===== src/rtl/mod_updown_counter.sv =====
// Parametrised load/up/down counter: runtime modulus, wrap/saturate, prescaler,
// registered terminal-count pulse and sticky boundary flag. One-clock update latency.
module mod_updown_counter #(
  parameter int WIDTH   = 8,
  parameter int PRESC_W = 4
) (
  input  logic               clk,
  input  logic               rst,
  input  logic               en,
  input  logic               is_up,
  input  logic               load,
  input  logic [WIDTH-1:0]   in,
  input  logic [WIDTH-1:0]   max_val,
  input  logic               sat_mode,
  input  logic [PRESC_W-1:0] presc_div,
  input  logic               clr_flag,
  output logic [WIDTH-1:0]   count,
  output logic               tc,
  output logic               bnd_flag
);

  localparam logic [WIDTH-1:0]   C_ONE = WIDTH'(1);
  localparam logic [PRESC_W-1:0] P_ONE = PRESC_W'(1);

  logic [WIDTH-1:0]   r_count;
  logic [PRESC_W-1:0] r_pc;
  logic               r_tc;
  logic               r_flag;

  logic               w_step;
  logic               w_bnd;
  logic [WIDTH-1:0]   w_load_val;
  logic [WIDTH-1:0]   w_step_val;

  assign w_step     = !load && en && (r_pc == presc_div);
  assign w_load_val = (in > max_val) ? max_val : in;

  // ">=" on the up side covers max_val lowered below the current count at runtime
  always_comb begin
    w_bnd      = 1'b0;
    w_step_val = r_count;
    if (w_step) begin
      if (is_up) begin
        if (r_count >= max_val) begin
          w_bnd      = 1'b1;
          w_step_val = sat_mode ? max_val : '0;
        end else begin
          w_step_val = r_count + C_ONE;
        end
      end else begin
        if (r_count == '0) begin
          w_bnd      = 1'b1;
          w_step_val = sat_mode ? '0 : max_val;
        end else begin
          w_step_val = r_count - C_ONE;
        end
      end
    end
  end

  always_ff @(posedge clk or posedge rst) begin
    if (rst) begin
      r_count <= '0;
      r_pc    <= '0;
      r_tc    <= 1'b0;
    end else if (load) begin
      r_count <= w_load_val;
      r_pc    <= '0;
      r_tc    <= 1'b0;
    end else if (en) begin
      r_pc    <= w_step ? '0 : r_pc + P_ONE;
      r_count <= w_step_val;
      r_tc    <= w_bnd;
    end else begin
      r_tc    <= 1'b0;
    end
  end

  // Set beats clear when both land on the same edge
  always_ff @(posedge clk or posedge rst) begin
    if (rst) begin
      r_flag <= 1'b0;
    end else if (w_bnd) begin
      r_flag <= 1'b1;
    end else if (clr_flag) begin
      r_flag <= 1'b0;
    end
  end

  assign count    = r_count;
  assign tc       = r_tc;
  assign bnd_flag = r_flag;

endmodule


===== config.mk =====
export PLATFORM = ihp-sg13g2
export DESIGN_NAME = mod_updown_counter
export DESIGN_NICKNAME = d
export VERILOG_FILES = /design/src/rtl/mod_updown_counter.sv
export SDC_FILE = /design/constraint.sdc
export NUM_CORES = 1
export LEC_CHECK = 0
export BUFFER_PORTS_ARGS = -buffer_cell sg13g2_buf_2
export CORE_UTILIZATION = 40
export DETAILED_ROUTE_END_ITERATION = 10
export GPL_TIMING_DRIVEN = 0
export PLACE_DENSITY_LB_ADDON = 0.2
export SKIP_CTS_REPAIR_TIMING = 1
export SYNTH_ARGS = -nofsm -noshare
export SYNTH_HDL_FRONTEND = slang
export SYNTH_SLANG_ARGS = --single-unit

===== constraint.sdc =====
create_clock -name clk -period 3 [get_ports clk]
set_input_delay 0.6 -clock clk [delete_from_list [all_inputs] [get_ports clk]]
set_output_delay 0.6 -clock clk [all_outputs]
set_load 0.01 [all_outputs]

===== ihp-sg13g2_excerpts/config.mk =====
# Some lines of ihp-sg13g2/config.mk
# A value set with ?= is a default, which the design's own settings replace.
export DONT_USE_CELLS += \
sg13g2_lgcp_1 \
sg13g2_sighold \
sg13g2_slgcp_1 \
sg13g2_dfrbp_2
export MIN_ROUTING_LAYER    ?= Metal2
export MAX_ROUTING_LAYER    ?= Metal5

===== ihp-sg13g2_excerpts/tech.lef =====
# Some lines of ihp-sg13g2/lef/sg13g2_tech.lef
LAYER Metal2
  TYPE ROUTING ;
  DIRECTION VERTICAL ;
  PITCH 0.48 ;
  WIDTH 0.20 ;
END Metal2
LAYER Metal3
  TYPE ROUTING ;
  DIRECTION HORIZONTAL ;
  PITCH 0.42 ;
  WIDTH 0.20 ;
END Metal3
LAYER Metal4
  TYPE ROUTING ;
  DIRECTION VERTICAL ;
  PITCH 0.48 ;
  WIDTH 0.20 ;
END Metal4
LAYER Metal5
  TYPE ROUTING ;
  DIRECTION HORIZONTAL ;
  PITCH 0.42 ;
  WIDTH 0.20 ;
END Metal5
# Some lines of ihp-sg13g2/lef/sg13g2_stdcell.lef
SITE CoreSite
  CLASS CORE ;
  SIZE 0.48 BY 3.78 ;
END CoreSite

===== ihp-sg13g2_excerpts/setRC.tcl =====
# Some lines of ihp-sg13g2/setRC.tcl
# kohm/um and pF/um, for estimates until the routed wires are extracted.
set_layer_rc -layer Metal2 -resistance 2.53519E-03 -capacitance 1.69121E-04
set_layer_rc -layer Metal3 -resistance 1.54329E-03 -capacitance 1.82832E-04
set_layer_rc -layer Metal4 -resistance 6.31424E-04 -capacitance 1.66454E-04
set_layer_rc -layer Metal5 -resistance 6.84051E-04 -capacitance 8.57431E-05
set_wire_rc -signal -resistance 2.07259E-03 -capacitance 1.73072E-04
set_wire_rc -clock -resistance 2.48603E-03 -capacitance 1.44812E-04

===== ihp-sg13g2_excerpts/cells.lib =====
/* Excerpt of the cell library that the flow read, with its values unchanged. It holds, for a
   selection of cell families, the type with the most instances after synthesis of run 1. It also
   covers part of the worst setup path after synthesis of run 1. Delay tables are given for some
   arcs of that path, cut to the rows and columns near its slews and loads. Of an arc's conditions,
   only those that set its delay on the path are kept. Everything else is left out. */
/* ihp-sg13g2/lib/sg13g2_stdcell_typ_1p20V_25C.lib */
library (sg13g2_stdcell_typ_1p20V_25C) {
  delay_model : table_lookup;
  capacitive_load_unit (1,pf);
  leakage_power_unit : "1pW";
  time_unit : "1ns";
  voltage_unit : "1V";
  nom_temperature : 25;
  nom_voltage : 1.2;
  operating_conditions (sg13g2_stdcell_typ_1p20V_25C) {
    process : 1;
    temperature : 25;
    voltage : 1.2;
  }
  lu_table_template (TIMING_DELAY_7x7ds1) {
    variable_1 : input_net_transition;
    variable_2 : total_output_net_capacitance;
  }
  cell (sg13g2_a21oi_1) {
    area : 9.072;
    cell_leakage_power : 114.477;
    pin (Y) {
      direction : "output";
      function : "!((A1*A2)+B1)";
    }
    pin (A1) {
      direction : "input";
      capacitance : 0.00301392;
    }
    pin (A2) {
      direction : "input";
      capacitance : 0.00304949;
    }
    pin (B1) {
      direction : "input";
      capacitance : 0.00287829;
    }
  }
  cell (sg13g2_a221oi_1) {
    area : 14.5152;
    pin (Y) {
      direction : "output";
      function : "!((A1*A2)+(B1*B2)+C1)";
      timing () {
        related_pin : "B2";
        timing_sense : negative_unate;
        timing_type : combinational;
        when : "(A1 * !A2 * B1 * !C1)";
        cell_fall (TIMING_DELAY_7x7ds1) {
          index_1 ("0.0966, 0.174, 0.3294, 0.6408");
          index_2 ("0.001, 0.0234");
          values ( \
            "0.0800068, 0.18212", \
            "0.100425, 0.214726", \
            "0.129374, 0.268733", \
            "0.1694, 0.353987" \
          );
        }
      }
    }
    pin (A1) {
      direction : "input";
      capacitance : 0.00296655;
    }
    pin (A2) {
      direction : "input";
      capacitance : 0.00300247;
    }
    pin (B1) {
      direction : "input";
      capacitance : 0.00292453;
    }
    pin (B2) {
      direction : "input";
      capacitance : 0.00302059;
    }
    pin (C1) {
      direction : "input";
      capacitance : 0.0028559;
    }
  }
  cell (sg13g2_inv_1) {
    area : 5.4432;
    cell_leakage_power : 63.0032;
    pin (Y) {
      direction : "output";
      function : "!(A)";
    }
    pin (A) {
      direction : "input";
      capacitance : 0.00286745;
    }
  }
  cell (sg13g2_mux2_1) {
    area : 18.144;
    pin (X) {
      direction : "output";
      function : "(!S*A0)+(S*A1)";
      timing () {
        related_pin : "S";
        timing_sense : negative_unate;
        timing_type : combinational;
        when : "(A0 * !A1)";
        cell_fall (TIMING_DELAY_7x7ds1) {
          index_1 ("0.0966, 0.174, 0.3294");
          index_2 ("0.001, 0.0234");
          values ( \
            "0.171992, 0.237997", \
            "0.193266, 0.259153", \
            "0.223782, 0.289763" \
          );
        }
      }
    }
    pin (A0) {
      direction : "input";
      capacitance : 0.00278055;
    }
    pin (A1) {
      direction : "input";
      capacitance : 0.00288461;
    }
    pin (S) {
      direction : "input";
      capacitance : 0.00505031;
    }
  }
  cell (sg13g2_nand2_1) {
    area : 7.2576;
    cell_leakage_power : 81.2456;
    pin (Y) {
      direction : "output";
      function : "!(A*B)";
    }
    pin (A) {
      direction : "input";
      capacitance : 0.00288593;
    }
    pin (B) {
      direction : "input";
      capacitance : 0.00297812;
    }
  }
  cell (sg13g2_nand2b_2) {
    area : 14.5152;
    pin (Y) {
      direction : "output";
      function : "!(!A_N*B)";
      timing () {
        related_pin : "A_N";
        timing_sense : positive_unate;
        timing_type : combinational;
        cell_fall (TIMING_DELAY_7x7ds1) {
          index_1 ("0.0186, 0.0966, 0.174");
          index_2 ("0.001, 0.0468");
          values ( \
            "0.0842136, 0.188233", \
            "0.122387, 0.226631", \
            "0.148539, 0.254066" \
          );
        }
      }
    }
    pin (A_N) {
      direction : "input";
      capacitance : 0.00219968;
    }
    pin (B) {
      direction : "input";
      capacitance : 0.00561566;
    }
  }
  cell (sg13g2_nor2b_1) {
    area : 9.072;
    cell_leakage_power : 130.258;
    pin (Y) {
      direction : "output";
      function : "!(A+!B_N)";
    }
    pin (A) {
      direction : "input";
      capacitance : 0.00292348;
    }
    pin (B_N) {
      direction : "input";
      capacitance : 0.00226593;
    }
  }
  cell (sg13g2_nor3_2) {
    area : 16.3296;
    pin (Y) {
      direction : "output";
      function : "!(A+B+C)";
      timing () {
        related_pin : "A";
        timing_sense : negative_unate;
        timing_type : combinational;
        cell_rise (TIMING_DELAY_7x7ds1) {
          index_1 ("0.0966, 0.174");
          index_2 ("0.001, 0.0468");
          values ( \
            "0.0948904, 0.301871", \
            "0.109775, 0.323608" \
          );
        }
      }
    }
    pin (A) {
      direction : "input";
      capacitance : 0.00575969;
    }
    pin (B) {
      direction : "input";
      capacitance : 0.0057518;
    }
    pin (C) {
      direction : "input";
      capacitance : 0.00557185;
    }
  }
  cell (sg13g2_o21ai_1) {
    area : 9.072;
    cell_leakage_power : 126.64;
    pin (Y) {
      direction : "output";
      function : "!((A1+A2)*B1)";
    }
    pin (A1) {
      direction : "input";
      capacitance : 0.00337155;
    }
    pin (A2) {
      direction : "input";
      capacitance : 0.0033406;
    }
    pin (B1) {
      direction : "input";
      capacitance : 0.00320963;
    }
  }
}

======== The excerpt's cells in the synthesized netlist of run 1 ========
instances and area
  cell              count  area (um^2)
  nor2b_1           24     217.7
  o21ai_1           21     190.5
  a21oi_1           16     145.2
  inv_1             16     87.1
  a221oi_1          15     217.7
  nand2_1           15     108.9
  mux2_1            3      54.4
  nand2b_2          2      29.0
  nor3_2            1      16.3
  other types (27)  133    2077.3
  all cells         246    3144.1

======== Cell delays on the worst setup path before layout of run 1 ========
Ideal clock, no wire load.
launch
  path type ............................... in2reg
  arrival at the input port ............... 0.6000 ns
arcs
  cell      pins    edges       input slew (ns)  load (pF)  arc delay (ns)
  nand2b_2  A_N->Y  fall->fall  0.0000           0.0058     0.0861
  a221oi_1  B1->Y   fall->rise  0.0336           0.0090     0.1728
  a221oi_1  B2->Y   rise->fall  0.1813           0.0141     0.1696
  nor3_2    A->Y    fall->rise  0.1322           0.0202     0.1897
  mux2_1    S->X    rise->fall  0.1659           0.0029     0.1967
  a221oi_1  B1->Y   fall->rise  0.0355           0.0014     0.1049
at the end point
  arrival ................................. 1.5198 ns
  data required time ...................... 2.8614 ns
  slack ................................... 1.3416 ns

==> impl_metrics.csv, run 1 <==
group,metric,value,unit
sta,fin_skew,0.0115,ns
floorplanning,core,0.00768,sq mm
finish,layout-drive-gt1-share,18.1,%
floorplanning,tap_cells,0,
setup_path,cp-start-kind,"input pin",
global_routing,grt_pass1_vias,1948,
finish,syn2layout_area_growth,14.9,%
placed_design,dp_cells,296,
sta,fin_setup_tns,0,ns
synthesis,synth_compound_area_share,22.1,%
drt,via_per_inst,6.58,
global_routing,track_usage,7.09,%
synthesis,netlist_instances,246,
finish,nets,328,
sta,min_period,1.92,ns
sta,finalSetupViolCount,0,
drt,post-route-drc-count,0,
clock_tree,cts_inserted_buffers,3,
drt,wirelength,7850,microns
synthesis,synth_comb_area_leader,"simple AND/OR/NAND/NOR gates",
placed_design,routabilityCongestion,0.486,
placed_design,dp_hpwl,6420,microns
floorplanning,num_rows,23,
floorplanning,pin_count,37,
placed_design,dp_slack,0.875,ns
floorplanning,initial_core_util,40.9,%
sta,setup_ws,1.08,ns
clock_tree,insertion_delay,0.19,ns
clock_tree,root_buffer,"buf_4",
drt,wl_metal2,3820,microns
pwr,power,613,uW
floorplanning,die_x,124,microns
finish,layout_commonest_cell,"buf_2",
drt,dr_wl_metal4,490,microns
placed_design,port_buffers,35,
finish,antennaDiodeCount,0,
run,drv_cap,0,
drt,routed-wl-metal3,3540,microns
pwr,ir_drop,1.22,mV
drt,vias,1966,
synthesis,synth_warnings,1,
sta,finalHoldViolCount,0,
pwr,powerDensity,170,mW/mm^2
run_status,outcome,"finished clean",
clock_tree,clkSinkCount,14,
clock_tree,clk_path_buf_depth,2,
synthesis,ys_seq_area_share,21.8,%
setup_path,path_class,"in -> reg",
pwr,leakagePower,0.264,uW
global_routing,grt_first_pass_wirelength,12600,microns
sta,rsz0062_at_grt,"false",
drt,drt_iter0_markers,176,
floorplanning,die_h,124,microns
drt,ant_nets,0,
min_path,min_path_type,"reg -> reg",
clock_tree,cts_tree,"built",
sta,drv_slew,0,
floorplanning,design.die.area,0.0153,sq mm
sta,drv_fanout,0,
setup_path,crit_arrival,1.99,ns
sta,relSlewSlack,82.5,%
finish,finalNonFillerCells,299,
synthesis,netlist_area,0.00314,sq mm
synthesis,synthSimpleGateAreaFrac,38.6,%
synthesis,yosysUniqueCellTypes,36,
global_routing,grt_overflow_total,0,
clock_tree,cts_htree_levels,1,
setup_path,cp.required,3.07,ns
setup_path,cp_max_fo,8,
global_routing,grt_max_degree,9,
synthesis,syn_area_per_cell,12.8,sq um
setup_path,worstSetupEndpointType,"register",
sta,worstMarginPinSlew,0.438,ns
finish,final_cell_mix,"buf_2 (37), nor2b_1 (24), o21ai_1 (21)",
sta,fmax,521,MHz
synthesis,synthXorXnorAreaFrac,6.92,%
clock_tree,clkTransAtPathRegs,0.06,ns
global_routing,antenna_found_initial,0,
synthesis,ys_seq_elements,14,
drt,dr.pass1.iters,4,
drt,drt-wirelength-per-cell,26.3,microns
sta,fin_crit_sh,64.0,%
synthesis,syn_nets,273,
synthesis,synth_mux_area_share,1.73,%
cell families after synthesis:
family | Yosys count
and+or+nand+nor | 122
AOI/OAI and AO/OA | 64
buffers and inverters | 28
xor gates and xnor gates | 15
muxes | 3
DFF | 14
worst max-delay path, cell delays in order:
cell and delay [ns]:
buf_2 0.10, xor2_1 0.11, nor4_1 0.29, and2_1 0.15, a221oi_1 0.14, buf_2 0.13
buf_1 0.15, a221oi_1 0.18, nand4_1 0.13
routing by layer:
| metal | part of all wire (%) | track usage (%) |
|---|---|---|
| Metal4 | 6.2 | 0 |
| Metal5 | 0 | 0 |
| Metal2 | 49 | 18.3 |
| Metal3 | 45 | 11.0 |
report_power, final:
part           internal [uW]  switching [uW]  total [uW]
Clock                   37.2            47.2        84.6
Combinational            113             126         239
Sequential               273            15.9         289
Total                    423             189         613
sequential cells by signal, indices dropped and copies added (netlist names):
name,flops
count,8
r_pc,4
bnd_flag,1
tc,1
cells in the mapped netlist, drive strengths merged:
cell / n / area, sq um
nor2b: 24 / 218
o21ai: 21 / 191
a21oi: 16 / 145
inv: 16 / 87.1
a221oi: 15 / 218
nand2: 15 / 109
dfrbpq: 14 / 686
and2: 12 / 109
buf: 11 / 176
nand2b: 10 / 102
xnor2: 10 / 145
nor3: 9 / 88.9
nand4: 8 / 87.1
nor2: 7 / 50.8
or3: 7 / 90.7
a21o: 6 / 76.2
a22oi: 6 / 65.1
nand3b: 6 / 76.2
nand3: 5 / 45.4
nor4: 5 / 54.4
or4: 5 / 78.0
xor2: 5 / 72.6
or2: 4 / 36.3
and3: 3 / 38.1
mux2: 3 / 54.4
and4: 2 / 30.8
dlygate4sd2: 1 / 14.5
path summary, 6_finish.rpt:
path	startpoint	to	slack, ns	cells after the start
setup / recovery	max_val[4]	count[2]	1.08	9
hold / removal	bnd_flag	bnd_flag	0.30	2
setup reg to reg	count[2]	count[6]	1.19	8
hold reg to reg	bnd_flag	bnd_flag	0.30	2
max in group asynchronous	rst	count[4]	1.83	4
min in group asynchronous	rst	r_pc[3]	0.84	3
cell type report:
cell class / instances / area [sq um]
repair buffers: 50 / 426
inverters: 16 / 87.1
flip-flops and latches: 14 / 686
multi-input cells: 204 / 2180
plain buffers: 12 / 191
clock buffers: 3 / 43.5
fillers: 500 / 4060
stage by stage:
step / hold slack, ns / utilization, % / cell area, sq um
2_1_floorplan: 0.292 / - / 3140
3_3_place_gp: 0.283 / 45.1 / 3460
3_5_place_dp: 0.291 / 46.5 / 3570
4_1_cts: 0.302 / 47.1 / 3610
5_1_grt: 0.331 / 47.1 / 3610
6_report: 0.299 / 47.1 / 3610
No activity file was read; power rests on OpenSTA's default activity.
==> inputs of run 2 (changes only) <==
- ABC_AREA: default -> 1
- clock period: 3 -> 1.75 ns (I/O delays scaled with it)
==> impl_metrics.csv, run 2 <==
group,metric,value,unit
run_status,outcome,"finished clean",
placed_design,port_buffers,35,
synthesis,synth_ff_type,"dfrbpq_1",
synthesis,synth_comb_area_leader,"simple AND/OR/NAND/NOR gates",
setup_path,timing.rr.end,"count[0]",
sta,fin_crit_sh,89.0,%
sta,fmax,642,MHz
finish,postLayoutCoreUtil,48.3,%
setup_path,critical_path_depth,14,
drt,drt-wirelength-per-cell,20.7,microns
global_routing,grt_first_pass_wirelength,10600,microns
pwr,leakagePower,0.212,uW
finish,layout-drive-gt1-share,16.8,%
finish,finalNonFillerCells,310,
clock_tree,clkTransAtPathRegs,0.04,ns
placed_design,dp_hpwl,5330,microns
floorplanning,initial_core_util,41.9,%
placed_design,dp_cells,307,
min_path,min_path_type,"reg -> reg",
floorplanning,num_rows,21,
synthesis,synth_compound_area_share,18.7,%
floorplanning,design.die.area,0.0138,sq mm
global_routing,grt_pass1_vias,1819,
synthesis,synthXorXnorAreaFrac,2.66,%
clock_tree,clkSinkCount,14,
drt,post-route-drc-count,0,
finish,final_cell_mix,"nand2_1 (44), nor2_1 (42), inv_1 (41)",
synthesis,synth.top_cell.area_share,25.2,%
sta,worstMarginPinSlew,0.237,ns
setup_path,cp_slowest_cell,"nor3_1",
synthesis,synth_warnings,1,
synthesis,synth_top_area_cell,"dfrbpq_1",
setup_path,rrSetupSlack,0.23,ns
setup_path,crit_arrival,1.61,ns
floorplanning,tap_cells,0,
sta,rsz0062_at_grt,"false",
clock_tree,cts_tree,"built",
sta,finalHoldViolCount,0,
finish,layout_commonest_cell,"nand2_1",
setup_path,worst-path-buf-inv,3,
setup_path,critical_path.max_stage_delay,0.17,ns
drt,routed-wl-metal3,2900,microns
finish,nets,339,
synthesis,synth_mux_area_share,0,%
sta,holdWs,0.299,ns
floorplanning,die_h,118,microns
drt,wirelength,6400,microns
clock_tree,cts_inserted_buffers,3,
sta,relSlewSlack,90.6,%
synthesis,yosysMostFrequentCell,"nand2_1",
setup_path,path_class,"in -> reg",
clock_tree,root_buffer,"buf_4",
synthesis,syn_area_per_cell,10.3,sq um
synthesis,syn_nets,291,
floorplanning,core,0.00652,sq mm
setup_path,crit_path_start,"max_val[3]",
setup_path,rr_startpoint,"count[0]",
synthesis,ys_seq_area_share,25.2,%
min_path,min_from,"bnd_flag",
drt,dr_wl_metal4,202,microns
synthesis,synth_common_cells,"nand2_1 (45), nor2_1 (42), inv_1 (41), o21ai_1 (23), a21oi_1 (22)",
setup_path,cp.required,1.81,ns
placed_design,routabilityCongestion,0.463,
drt,via_per_inst,5.69,
finish,largest_reg_flops,8,
sta,fin_skew,0.00414,ns
pwr,ir_drop,2.37,mV
setup_path,path_cells,"buf_2, inv_1, nor2_1, nor3_1, o21ai_1, nand2_1, nand2_1, nand2_2, buf_1, nand2_2, nand2_1, nor2b_1, nor2_1, a21oi_1",
setup_path,ff2ff_path_depth,11,
drt,vias,1764,
global_routing,track_usage,6.61,%
floorplanning,die_x,118,microns
global_routing,antenna_found_initial,0,
sta,min_period,1.56,ns
drt,dr.pass1.iters,4,
clock_tree,cts_htree_levels,1,
synthesis,synth_area_leaders,"dfrbpq_1 (25%), nand2_1 (12%), nor2_1 (11%)",
sta,finalSetupViolCount,0,
setup_path,crit_family,"simple AND/OR/NAND/NOR gates",
synthesis,netlist_area,0.00273,sq mm
synthesis,synthSimpleGateAreaFrac,43.7,%
global_routing,grt_overflow_total,0,
setup_path,cp-start-kind,"input pin",
setup_path,worstSetupEndpointType,"register",
floorplanning,pin_count,37,
drt,drt_iter0_markers,173,
run,drv_cap,0,
synthesis,netlist_instances,264,
synthesis,ys_seq_elements,14,
pwr,power,956,uW
finish,antennaDiodeCount,0,
setup_path,cp_max_fo,8,
sta,drv_slew,0,
setup_path,crit_path_end,"count[3]",
pwr,powerDensity,304,mW/mm^2
sta,fin_setup_tns,0,ns
setup_path,cpMostUsedCell,"nand2_1",
finish,syn2layout_area_growth,15.5,%
clock_tree,clk_path_buf_depth,2,
drt,wl_metal2,3300,microns
global_routing,grt_max_degree,9,
sta,drv_fanout,0,
drt,ant_nets,0,
synthesis,yosysUniqueCellTypes,24,
clock_tree,insertion_delay,0.18,ns
[run 2: cell count changes after synthesis, moves of 7 or more]
cell and delta:
nor2_1 +35, nand2_1 +30, inv_1 +25, nor2b_1 -16, a221oi_1 -15, nand3_1 +14, and2_1 -11, xnor2_1 -7
[run 2: worst reg2reg max path, delay by kind of cell, from the launching register on]
family,cells,stage delay [ns]
AO/OA/AOI/OAI,2,0.11
flip-flops,1,0.23
AND/OR/NAND/NOR,9,1.06
[run 2: worst min-delay path by stage]
stage | slack (ns) | cells past startpoint | to
after floorplan | 0.28 | 2 | r_pc[1]
after global placement | 0.29 | 2 | bnd_flag
after detailed placement | 0.29 | 2 | bnd_flag
after CTS | 0.30 | 2 | bnd_flag
after global routing | 0.29 | 2 | bnd_flag
final | 0.30 | 2 | bnd_flag
[run 2: cell families after synthesis]
family                    count (synthesis)
and+or+nand+nor                         144
AOI/OAI and AO/OA                        54
buffers and inverters                    47
DFF                                      14
xor gates and xnor gates                  5
[run 2: report_power, final]
group          total (uW)  switching, uW  internal, uW
registers             503           28.5           474
logic                 326            201           125
clock network         127           63.8          63.3
[run 2: final cells by class]
type	instances	area, sq um
sequential	14	686
multi-input combinational	203	1780
inverter	42	230
buffer	5	38.1
fill	464	3370
clock buffer	3	43.5
timing repair buffer	43	376
[run 2: layer usage]
metal   share of wire [%]  global-route usage (%)  up-vias
Metal1                  -                       -      963
Metal5                  0                       0        -
Metal3                 45                    10.6       35
Metal4                3.2                       0        0
Metal2                 52                    16.5      766
[run 2: stage by stage]
step	setup WS, ns	area, sq um
2_1_floorplan	0.435	2730
5_1_grt	0.0467	3150
3_3_place_gp	0.0949	3040
6_report	0.193	3150
4_1_cts	0.154	3150
3_5_place_dp	-0.0311	3100
==> inputs of run 3 (changes only) <==
- ABC_AREA: 1 -> default
==> impl_metrics.csv, run 3 (synthesis gave the netlist of run 1 again) <==
group,metric,value,unit
finish,final_cell_mix,"buf_2 (39), nor2b_1 (24), o21ai_1 (21), buf_1 (21)",
min_path,min_path_type,"reg -> reg",
clock_tree,clkSinkCount,14,
placed_design,routabilityCongestion,0.486,
clock_tree,cts_tree,"built",
sta,finalSetupViolCount,0,
clock_tree,insertion_delay,0.19,ns
drt,routed-wl-metal3,3570,microns
placed_design,dp_slack,-0.125,ns
drt,post-route-drc-count,0,
floorplanning,design.die.area,0.0153,sq mm
setup_path,cp_max_fo,8,
setup_path,cp-start-kind,"register",
setup_path,rrSetupSlack,0.02,ns
drt,drt_iter0_markers,187,
finish,layout_commonest_cell,"buf_2",
clock_tree,cts_inserted_buffers,3,
floorplanning,die_h,124,microns
setup_path,worstSetupEndpointType,"register",
global_routing,antenna_found_initial,0,
placed_design,dp_hpwl,6420,microns
sta,worstMarginPinSlew,0.302,ns
floorplanning,pin_count,37,
sta,drv_fanout,0,
clock_tree,clk_path_buf_depth,2,
floorplanning,die_x,124,microns
drt,via_per_inst,6.64,
global_routing,grt_overflow_total,0,
finish,syn2layout_area_growth,16.9,%
drt,dr.pass1.iters,4,
setup_path,path_class,"reg -> reg",
pwr,powerDensity,290,mW/mm^2
finish,layout-drive-gt1-share,19.1,%
clock_tree,clkTransAtPathRegs,0.05,ns
sta,min_period,1.73,ns
global_routing,grt_pass1_vias,1948,
floorplanning,initial_core_util,40.9,%
finish,nets,333,
sta,relSlewSlack,88.0,%
setup_path,crit_arrival,1.79,ns
pwr,ir_drop,2.12,mV
sta,fin_setup_tns,0,ns
setup_path,ff2ff_path_depth,10,
floorplanning,num_rows,23,
finish,largest_reg_flops,8,
pwr,leakagePower,0.262,uW
min_path,worst_hold_path.endpoint,"bnd_flag",
min_path,holdPathStages,2,
setup_path,timing.rr.end,"count[4]",
sta,fmax,578,MHz
drt,wirelength,8030,microns
run_status,outcome,"finished clean",
placed_design,port_buffers,35,
drt,ant_nets,0,
global_routing,grt_max_degree,9,
sta,finalHoldViolCount,0,
floorplanning,tap_cells,0,
drt,wl_metal2,4100,microns
floorplanning,core,0.00768,sq mm
clock_tree,root_buffer,"buf_4",
drt,vias,2018,
drt,top_layer,"Metal4",
drt,dr_wl_metal4,368,microns
finish,antennaDiodeCount,0,
global_routing,track_usage,7.09,%
run,drv_cap,0,
min_path,min_from,"bnd_flag",
setup_path,rr_startpoint,"count[1]",
sta,drv_slew,0,
setup_path,cp.required,1.81,ns
clock_tree,cts_htree_levels,1,
sta,setup_ws,0.0204,ns
sta,holdWs,0.300,ns
drt,drt-wirelength-per-cell,26.4,microns
sta,fin_skew,0.0149,ns
global_routing,grt_first_pass_wirelength,12600,microns
sta,fin_crit_sh,98.8,%
## run 3: cell types whose count changed in the layout (fill, tap and decap cells not counted), sizes merged, moves of 15 or more
cell / previous run / this run
a221oi: 0 / 15
nand2: 50 / 15
buf: 51 / 69
nor2: 45 / 7
nor2b: 8 / 24
inv: 42 / 16
## run 3: per-stage QoR
stage | power, uW | utilization, % | instance area [sq um] | std cells
after floorplan | 772 | - | 3140 | 246
after global placement | 890 | 45.1 | 3460 | 281
after detailed placement | 908 | 46.5 | 3570 | 296
after CTS | 1050 | 47.1 | 3610 | 299
after global routing | 1130 | 47.9 | 3680 | 304
final | 1070 | 47.9 | 3680 | 304
## run 3: power by group
group	switching, uW	total [uW]	internal [uW]
combinational	224	425	201
sequential	27.5	495	468
clock	82.6	147	63.8
## run 3: layout make-up
cell class              count  area, sq um
plain buffers              12          191
clock buffers               3         43.5
multi-input cells         204         2200
flip-flops and latches     14          686
inverters                  16         87.1
fillers                   494         4000
repair buffers             55          466
## run 3: worst max-delay path by stage
stage                          start        to  slack (ns)  depth (start not counted)
after detailed placement  max_val[6]  count[2]       -0.13                          9
final                       count[1]  count[4]        0.02                         10
after CTS                   count[2]  count[6]       -0.05                          8
after global placement    max_val[2]  count[0]       -0.07                          7
after global routing        count[2]  count[3]       -0.06                          9
after floorplan           max_val[2]  count[0]        0.34                          6
## run 3: routing by layer
metal / vias up / global-route usage [%]
Metal1: 1025 / -
Metal2: 936 / 18.3
Metal3: 57 / 11.0
Metal4: 0 / 0
Metal5: - / 0
## run 3: worst max-delay path: stages, from the launching register on
cell and delay [ns]:
dfrbpq_1 0.23, buf_16 0.10, buf_1 0.14, nand2b_2 0.05, nand4_1 0.24, a221oi_1 0.33, nor3_2 0.08, buf_1 0.10
buf_2 0.09, a221oi_1 0.14, nand3b_1 0.11
